[src/rtl/bcd_2digit_display_scan.sv]
// rtl/bcd_2digit_display_scan.sv - 2-digit multiplexed 7-segment scan driver with frame snapshot and TC stretch
module bcd_2digit_display_scan #(
    parameter int SCAN_DIV = 16,
    parameter int TC_HOLD  = 8
) (
    input  logic       clk,
    input  logic       rstn,
    input  logic [3:0] Q0,
    input  logic [3:0] Q1,
    input  logic       tc2,
    input  logic       blank_lz,
    output logic [6:0] seg,
    output logic [1:0] an,
    output logic       tc_led
);

    localparam int DW = (SCAN_DIV > 1) ? $clog2(SCAN_DIV) : 1;
    localparam int HW = $clog2(TC_HOLD + 1);
    localparam logic [DW-1:0] DIV_LAST  = DW'(SCAN_DIV - 1);
    localparam logic [HW-1:0] HOLD_LOAD = HW'(TC_HOLD);

    logic [DW-1:0] div_cnt;
    logic          sel;
    logic [3:0]    snap0;
    logic [3:0]    snap1;
    logic          snap_blz;
    logic [HW-1:0] hold_cnt;
    logic [3:0]    digit;

    function automatic logic [6:0] bcd_to_seg(input logic [3:0] d);
        case (d)
            4'd0:    bcd_to_seg = 7'h3F;
            4'd1:    bcd_to_seg = 7'h06;
            4'd2:    bcd_to_seg = 7'h5B;
            4'd3:    bcd_to_seg = 7'h4F;
            4'd4:    bcd_to_seg = 7'h66;
            4'd5:    bcd_to_seg = 7'h6D;
            4'd6:    bcd_to_seg = 7'h7D;
            4'd7:    bcd_to_seg = 7'h07;
            4'd8:    bcd_to_seg = 7'h7F;
            4'd9:    bcd_to_seg = 7'h6F;
            default: bcd_to_seg = 7'b1000000;
        endcase
    endfunction

    always_ff @(posedge clk or negedge rstn) begin
        if (!rstn) begin
            div_cnt  <= '0;
            sel      <= 1'b0;
            snap0    <= 4'd0;
            snap1    <= 4'd0;
            snap_blz <= 1'b0;
            hold_cnt <= '0;
        end else begin
            if (div_cnt == DIV_LAST) begin
                div_cnt <= '0;
                sel     <= ~sel;
                // Latch digits only at the end of the tens phase so a frame never mixes old and new values
                if (sel) begin
                    snap0    <= Q0;
                    snap1    <= Q1;
                    snap_blz <= blank_lz;
                end
            end else begin
                div_cnt <= div_cnt + DW'(1);
            end

            if (tc2) begin
                hold_cnt <= HOLD_LOAD;
            end else if (hold_cnt != '0) begin
                hold_cnt <= hold_cnt - HW'(1);
            end
        end
    end

    always_comb begin
        digit  = sel ? snap1 : snap0;
        an     = sel ? 2'b01 : 2'b10;
        tc_led = (hold_cnt != '0);
        if (sel && snap_blz && (snap1 == 4'd0)) begin
            seg = 7'h00;
        end else begin
            seg = bcd_to_seg(digit);
        end
    end

endmodule

[config.mk]
export PLATFORM = ihp-sg13g2
export DESIGN_NAME = bcd_2digit_display_scan
export DESIGN_NICKNAME = d
export VERILOG_FILES = /design/src/rtl/bcd_2digit_display_scan.sv
export SDC_FILE = /design/constraint.sdc
export NUM_CORES = 1
export LEC_CHECK = 0
export BUFFER_PORTS_ARGS = -buffer_cell sg13g2_buf_2
export CORE_AREA = 20 20 83 86
export CTS_CLUSTER_SIZE = 6
export DETAILED_ROUTE_END_ITERATION = 8
export DIE_AREA = 0 0 103 106
export PLACE_DENSITY_LB_ADDON = 0.05
export SLEW_MARGIN = 20
export SYNTH_ARGS = -nofsm -noshare
export SYNTH_HDL_FRONTEND = slang
export SYNTH_SLANG_ARGS = --single-unit
export TNS_END_PERCENT = 20
[constraint.sdc]
create_clock -name clk -period 2.38 [get_ports clk]
set_input_delay 0.119 -clock clk [delete_from_list [all_inputs] [get_ports clk]]
set_output_delay 0.119 -clock clk [all_outputs]
set_load 0.02 [all_outputs]
# Yosys cells after proc, flatten, opt, wreduce, memory -nomap -nowiden
# Memory sizes are Yosys's and may differ from the RTL's.
# Cells that the tools add are included.
# word_totals
ff_bits	18
romBits	112
wordCells	23
n_memories	1
# op_classes
add_sub_neg	2
n_eq_ne	1
mux	6
bitwise	1
n_reduce_logical	6
# memory_table
name	words	width	read_ports	rd_ports_with_merged_regs	wr	line_no	source
(no name shown)	16	7	1	0	0	31	case (d)
# op_table
cell	n
$mux W4	4
$mux W7	1
$add A4 B1 Y4 const B	1
$eq A4 B4 Y1 const B	1
$logic_not A4 Y1	1
$reduce_bool A4 Y1	1
$sub A4 B1 Y4 const B	1
$logic_and A1 B1 Y1	2
$mux W2	1
$reduce_and A2 Y1	1
$reduce_bool A2 Y1	1
$not A1 Y1	1

# Logic depth before layout (Yosys ltp)
# Gate-level depths: netlist (run 1).
# logic_depth
word_depth	3
mapped_depth	6

# Least setup slack after synthesis (run 1)
# OpenSTA, ideal clock, no wires.
# synth_path
path_kind	reg-to-output
from	reg sel
to	out seg[5]
t_arrival_ns	0.957
required_time_ns	2.261
setup_slack_ns	1.304
path_stages_with_launch	6
n_path_buf	2
path_cell_list	dfrbpq_1 > buf_16 > mux2_1 > buf_8 > or2_1 > a221oi_1
# synth_between
elab_chain_len	3
word_cells_on_any_way	5
cone_classes	mux (2); reduce/logical (2); memory (1)
# synth_lines
item	line_no	source
start, declared	23	logic sel;
start signal, assigned	57	sel <= ~sel;
$mux W4 or $logic_and A1 B1 Y1 (tied branches)	77, 80	
$mem_v2 Z16 W7 or $logic_and A1 B1 Y1 (tied branches)	-	
$mux W7 (*)	80	if (sel && snap_blz && (snap1 == 4'd0)) begin
end, declared	12	output logic [6:0] seg,
# Every way passes the cells marked *; elsewhere a longest branch is shown, timed or not.

# Worst setup path in the final report (run 1)
# layout_path
from	reg sel
to	out seg[0]
# Same word-level chain as after synthesis.

==> results.toml, run 1 <==
[logic_synthesis]
synth_cells = 90
synth_seq_area_share = 0.504
avgSynthCellArea_um2 = 19.4
synth_seq_cells = 18
ys_warn_count = 1
yosysUniqueCellTypes = 28
syn-num-nets = 102
synthFlopType = "dfrbpq_1"
syn-cell-area_um2 = 1750

[layout]
post-route-util = 0.515
diodes = 0
final_cell_mix = "26 x buf_2, 18 x dfrbpq_1, 12 x mux2_1"
drive_above_1_share = 0.244
final_common_cell = "buf_2"
nets = 131
area_delta_synth_final_pct = 11.1
fillers = 225

[floorplan]
ios = 22
rows = 16
initial_core_util = 0.463
core-area_um2 = 3770
die_height_um = 106
dieArea_um2 = 10900
chipWidth_um = 103
taps = 0

[critical_path]
crit_path_end = "seg[0]"
start_kind = "flop"
path_class = "flop to output port"
arrival_ps = 1330
crit_path_frequent_cell = "buf_1"
ff2ff_path_depth = 5
r2r-end = "snap_blz"
required_ps = 2260
reg2reg_slack_ps = 1280
path_max_fanout = 8
timing.rr.start = "sel"
startpoint = "sel"
path_cells = "buf_1 > mux2_1 > buf_1 > a21o_1 > a22oi_1 > nor2_1 > buf_2"
critPathSlowestCell = "mux2_1"
cp-end-kind = "output port"
critical-path-max-stage-delay_ps = 270

[sta]
setup_viol = 0
max_freq_mhz = 688
rsz0062_at_grt = "false"
slew_headroom = 0.897
worst_pin_slew_ps = 259
drv_fanout = 0
setup_tns_ps = 0
slew_viol_final = 0
holdWs_ps = 59.7
clock-skew-final_ps = 4.29
hold_viol_final = 0
fin_crit_sh = 0.611
layout_min_cycle_time_ps = 1450
fin_ws_ps = 926

[global_route]
grt_pass1_wl_um = 4530
grt_max_degree = 9
grt_pass1_vias = 726
antenna_found_initial = 0
overflow = 0
grt_use_total = 0.0392

[placed_design]
gp_congestion = 0.496
dp_slack_ps = 1140
port-buffer-count = 21
place_hpwl_um = 2190

[detailed_routing]
drcViolationCount = 0
routed_wirelength_um = 2760
wl_metal4_um = 2
dr_total_vias = 682
ant_nets = 0
viasPerCell = 5.73
wl_metal3_um = 1300
wl_metal2_um = 1460
post_drt_wl_per_cell_um = 23.2
top_layer_used = "Metal4"
first_pass_iters = 4
drt-initial-drc-count = 25

[clocking]
cts-root-buf = "buf_2"
cts_tree = "done"
clock_sinks = 18
insertion_delay_ps = 190
hold_buffers = 0
postCtsSetupRepairBufs = 0
h-tree-depth = 2
clk_pin_slew_worst_paths_ps = 60
cts_made_buffers = 5
cts_buffer_depth = 2
cts_resized = 0

[power]
peakVddDrop_mv = 2.10
leakagePower_nw = 124
p_per_area_nw_per_um2 = 314
p_total_mw = 0.611

[run_status]
status = "completed"

[flow_run]
maxCapViolCount = 0

[worst_hold_path]
hp-class = "primary input to flop"
-- layout make-up --
cell class              instances  area, um^2  area share
inverters                       3        16.3     0.00840
clock buffers                   5        45.4      0.0233
repair buffers                 28         241       0.124
clock inverters                 2        10.9     0.00560
multi-input cells              63         748       0.385
flip-flops and latches         18         882       0.454
-- metal layers --
metal | track usage | up-vias
Metal5 | 0 | -
Metal4 | 0 | 0
Metal3 | 0.0642 | 2
Metal2 | 0.0975 | 295
Metal1 | - | 385
-- cell families (layout without fill, tap and decap cells) --
group,count (synthesis),after routing,share of synthesized area
compound gates,20,20,0.119
mux,13,13,0.136
flops,18,18,0.504
xor+xnor,4,4,0.0332
buf+inv,9,38,0.0685
simple gates,26,26,0.139
-- stage by stage --
stage / area (um^2) / instances
2_1_floorplan: 1750 / 90
3_3_place_gp: 1890 / 112
3_5_place_dp: 1890 / 112
4_1_cts: 1940 / 119
5_1_grt: 1940 / 119
6_report: 1940 / 119
-- worst min-delay path by stage --
| stage | from | endpoint | slack [ps] | depth (start not counted) |
|---|---|---|---|---|
| 2_1_floorplan | tc2 | hold_cnt[1] | 170 | 1 |
| 3_3_place_gp | tc2 | hold_cnt[2] | 260 | 2 |
| 3_5_place_dp | tc2 | hold_cnt[1] | 260 | 2 |
| 4_1_cts | tc2 | hold_cnt[1] | 50 | 2 |
| 5_1_grt | tc2 | hold_cnt[1] | 50 | 2 |
| 6_report | tc2 | hold_cnt[1] | 60 | 2 |
-- state kept, by name (all words and copies together) (netlist names) --
signal    cells
snap1         4
div_cnt       4
sel           1
snap0         4
snap_blz      1
hold_cnt      4
-- Yosys cell counts, types with 2 or more instances --
master	count	area [um^2]
dfrbpq_1	18	882
mux2_1	12	218
nand2_1	7	50.8
o21ai_1	7	63.5
a21oi_1	6	54.4
a21o_1	4	50.8
nand2b_1	4	36.3
buf_2	3	27.2
inv_1	3	16.3
nor2_1	3	21.8
xnor2_1	3	43.5
a221oi_1	2	29.0
and2_1	2	18.1
or2_1	2	18.1
-- power breakdown --
part	total (mW)	switching (mW)	internal, mW
combinational	0.0686	0.0349	0.0337
sequential	0.432	0.0108	0.422
clock	0.110	0.0656	0.0442
total	0.611	0.111	0.499
-- critical path: cells and delay by family (launching register included) --
kind	cells	cell delay, ps
buffers and inverters	3	420
and+or+nand+nor	1	40
AOI/OAI and AO/OA	2	200
muxes	1	270
DFF	1	200
(Power assumes the default switching activity.)
==> run 2: changes to the inputs <==
Clock period 2.38 ns to 1.5 ns, I/O delays scaled along.
==> results.toml, run 2 (same netlist as run 1, synthesis figures left out) <==
[critical_path]
critical-path-max-stage-delay_ps = 250
start_kind = "flop"
crit_family = "buffers and inverters"
crit_path_frequent_cell = "buf_2"
arrival_ps = 1280
required_ps = 1420
path_cells = "buf_1 > mux2_1 > buf_2 > a21o_1 > a22oi_1 > nor2_1 > buf_2"
path_max_fanout = 7
path_class = "flop to output port"
critPathSlowestCell = "dfrbpq_1"
path_buf_inv = 3
cp-end-kind = "output port"

[detailed_routing]
drt-initial-drc-count = 17
wl_metal3_um = 1380
first_pass_iters = 4
viasPerCell = 6.17
ant_nets = 0
routed_wirelength_um = 2800
drcViolationCount = 0
dr_total_vias = 740
wl_metal4_um = 12
post_drt_wl_per_cell_um = 23.3
wl_metal2_um = 1410

[power]
comb_power_share = 0.115
p_total_mw = 0.973
p_seq_frac = 0.705
p_per_area_nw_per_um2 = 495
leakagePower_nw = 123
peakVddDrop_mv = 3.36
pwr-share-clk = 0.180
switchingPower_mw = 0.179
p_sw_frac = 0.184
p_int_mw = 0.794

[global_route]
antenna_found_initial = 0
grt_max_degree = 9
overflow = 0
grt_pass1_wl_um = 4730
grt_pass1_vias = 778
grt_use_total = 0.0401

[sta]
clock-skew-final_ps = 6.01
slew_headroom = 0.890
rsz0062_at_grt = "false"
setup_viol = 0
max_freq_mhz = 737
worst_pin_slew_ps = 275
slew_viol_final = 0
drv_fanout = 0
fin_crit_sh = 0.905
hold_viol_final = 0
layout_min_cycle_time_ps = 1360
setup_tns_ps = 0

[layout]
fillers = 217
final_cell_mix = "27 x buf_2, 18 x dfrbpq_1, 12 x mux2_1"
fin_cells = 120
area_delta_synth_final_pct = 12.4
nets = 132
final_common_cell = "buf_2"
diodes = 0
ff_latch_area_um2 = 882
drive_above_1_share = 0.258
multi_input_area_um2 = 753

[floorplan]
dieArea_um2 = 10900
ios = 22
core-area_um2 = 3770
rows = 16
chipWidth_um = 103
initial_core_util = 0.463
taps = 0
die_height_um = 106

[clocking]
insertion_delay_ps = 190
cts_buffer_depth = 2
cts-root-buf = "buf_2"
clk_pin_slew_worst_paths_ps = 60
h-tree-depth = 2
cts_tree = "done"
clock_sinks = 18
postCtsSetupRepairBufs = 0
cts_made_buffers = 5

[placed_design]
place_hpwl_um = 2200
port-buffer-count = 21
gp_congestion = 0.499
numPlacedInstances = 112

[run_status]
status = "completed"

[flow_run]
maxCapViolCount = 0

[worst_hold_path]
hp-class = "primary input to flop"
[run 2: cell types whose count changed in the layout (fill, tap and decap cells not counted)]
cell,delta
a21oi_1,-1
a21oi_2,+1
buf_1,-1
buf_2,+1
dlygate4sd3_1,+1
[run 2: power by group through the flow]
stage          Sequential, mW  Combinational, mW  Clock, mW
2_1_floorplan           0.690             0.0738          0
3_3_place_gp            0.695              0.108          0
3_5_place_dp            0.695              0.110          0
4_1_cts                 0.686              0.111      0.181
5_1_grt                 0.689              0.126      0.201
6_report                0.686              0.112      0.176
[run 2: repair_timing]
item / in CTS / in global routing
hold buffers: 0 / 1
hold endpoints to repair: 0 / 1
gates resized for setup: 0 / 2
endpoints found under the setup margin: 0 / 3
[run 2: final timing paths]
path                       startpoint           to  slack (ps)  depth (start not counted)
min reg2reg                div_cnt[3]   div_cnt[3]         300                          1
max reg2reg                       sel     snap1[0]         370                          5
min                             Q0[2]     snap0[2]          70                          2
min in group asynchronous        rstn  hold_cnt[0]         110                          1
max in group asynchronous        rstn     snap0[0]        1110                          2
max                               sel       seg[0]         140                          7
[run 2: final cells by class]
class,count,area share
Sequential cell,18,0.448
Multi-Input combinational cell,63,0.383
Timing Repair Buffer,29,0.132
Clock buffer,5,0.0231
Inverter,3,0.00830
Clock inverter,2,0.00554
[run 2: metal layers]
layer | GRT usage | share of wire | vias up
Metal1 | - | - | 387
Metal2 | 0.0952 | 0.50 | 346
Metal3 | 0.0688 | 0.49 | 7
Metal4 | 0 | 0.0043 | 0
Metal5 | 0 | 0 | -
[run 2: through the flow]
| step | setup WS (ps) | cell area [um^2] | utilization | hold slack [ps] |
|---|---|---|---|---|
| floorplan | 468 | 1750 | - | 128 |
| global placement | 376 | 1890 | 0.500 | 214 |
| detailed placement | 333 | 1890 | 0.500 | 214 |
| CTS | 108 | 1940 | 0.515 | 5.72 |
| global route | 32.7 | 1970 | 0.521 | 45.1 |
| finish | 143 | 1970 | 0.521 | 72.3 |
==> run 3: changes to the inputs <==
Settings changed: CORE_AREA 20 20 83 86 to unset, CORE_ASPECT_RATIO set to 1.1, CORE_MARGIN set to 20, CORE_UTILIZATION set to 23, DIE_AREA 0 0 103 106 to unset, SKIP_LAST_GASP set to 1.
==> results.toml, run 3 (same netlist as run 1, synthesis figures left out) <==
[run_status]
status = "completed"

[detailed_routing]
first_pass_iters = 4
ant_nets = 0
dr_total_vias = 703
viasPerCell = 5.91
post_drt_wl_per_cell_um = 26.9
drcViolationCount = 0
routed_wirelength_um = 3200
drt-initial-drc-count = 46

[clocking]
cts_made_buffers = 5
clk_pin_slew_worst_paths_ps = 40
cts-root-buf = "buf_4"
cts_buffer_depth = 2
cts_tree = "done"
h-tree-depth = 2
insertion_delay_ps = 180
clock_sinks = 18

[worst_hold_path]
min_path_cells = 2
hold_path_startpoint = "tc2"
whs_endpoint = "hold_cnt[2]"
hp-class = "primary input to flop"

[layout]
final_cell_mix = "21 x buf_2, 18 x dfrbpq_1, 12 x mux2_1"
drive_above_1_share = 0.252
nets = 131
design_area_um2 = 1980
final_common_cell = "buf_2"
area_delta_synth_final_pct = 13.0
diodes = 0

[power]
peakVddDrop_mv = 1.83
p_per_area_nw_per_um2 = 526
leakagePower_nw = 332

[placed_design]
port-buffer-count = 21
dpl-instance-area_um2 = 1890
gp_congestion = 0.505
place_hpwl_um = 2560
dp_slack_ps = 301

[sta]
slew_headroom = 0.878
drv_fanout = 0
setup_viol = 0
holdWs_ps = 22.1
fin_crit_sh = 0.916
worst_pin_slew_ps = 305
rsz0062_at_grt = "false"
max_freq_mhz = 728
slew_viol_final = 0
layout_min_cycle_time_ps = 1370
hold_viol_final = 0
fin_ws_ps = 125
setup_tns_ps = 0
clock-skew-final_ps = 0.917

[critical_path]
path_class = "flop to output port"
start_kind = "flop"
timing.rr.start = "sel"
path_max_fanout = 7
ff2ff_path_depth = 5
arrival_ps = 1300
required_ps = 1420
cp-end-kind = "output port"
startpoint = "sel"
reg2reg_slack_ps = 380
r2r-end = "snap1[2]"

[global_route]
grt_max_degree = 9
overflow = 0
grt_pass1_wl_um = 5050
grt_use_total = 0.0289
antenna_found_initial = 0
grt_pass1_vias = 741

[flow_run]
maxCapViolCount = 0

[floorplan]
chipWidth_um = 123
ios = 22
die_height_um = 131
dieArea_um2 = 16200
taps = 0
initial_core_util = 0.244
core-area_um2 = 7180
rows = 23
run 3: layout make-up:
cell class	instances	area [um^2]
clock buffer	5	72.6
fill	496	5200
inverter	3	16.3
multi-input combinational	63	753
sequential	18	882
timing repair buffer	28	241
clock inverter	2	10.9
run 3: worst max-delay path by stage:
stage | slack, ps | to | cells after the start
floorplan | 470 | seg[5] | 5
finish | 130 | seg[3] | 6
detailed placement | 300 | seg[5] | 6
global route | 20 | seg[3] | 6
global placement | 330 | seg[5] | 6
CTS | 80 | seg[5] | 6
run 3: worst max-delay path: stages (launching register included):
cell and delay [ps]:
dfrbpq_1 270, mux2_1 270, buf_1 110, or2_1 140, o21ai_1 100, a221oi_1 100
buf_2 130
run 3: per-layer routing:
metal   part of all wire  global-route usage  wire (um)
Metal2              0.53              0.0698       1700
Metal4            0.0044                   0         14
Metal5                 0                   0          0
Metal3              0.46              0.0485       1490
run 3: power by group:
part / internal, mW / switching [mW]
Clock: 0.126 / 0.112
Combinational: 0.0536 / 0.0575
Sequential: 0.671 / 0.0177
Total: 0.851 / 0.187
run 3: repair_timing:
action                     in CTS  in global routing
setup endpoints to repair       0                  1
gates resized for setup         0                  1
hold buffers                    0                  0
setup buffers                   0                  0
run 3: through the flow:
stage | total power [mW] | util | cells
after floorplan | 0.764 | - | 90
after global placement | 0.809 | 0.263 | 112
after detailed placement | 0.808 | 0.263 | 112
after CTS | 1.05 | 0.275 | 119
after global routing | 1.09 | 0.275 | 119
final | 1.04 | 0.275 | 119
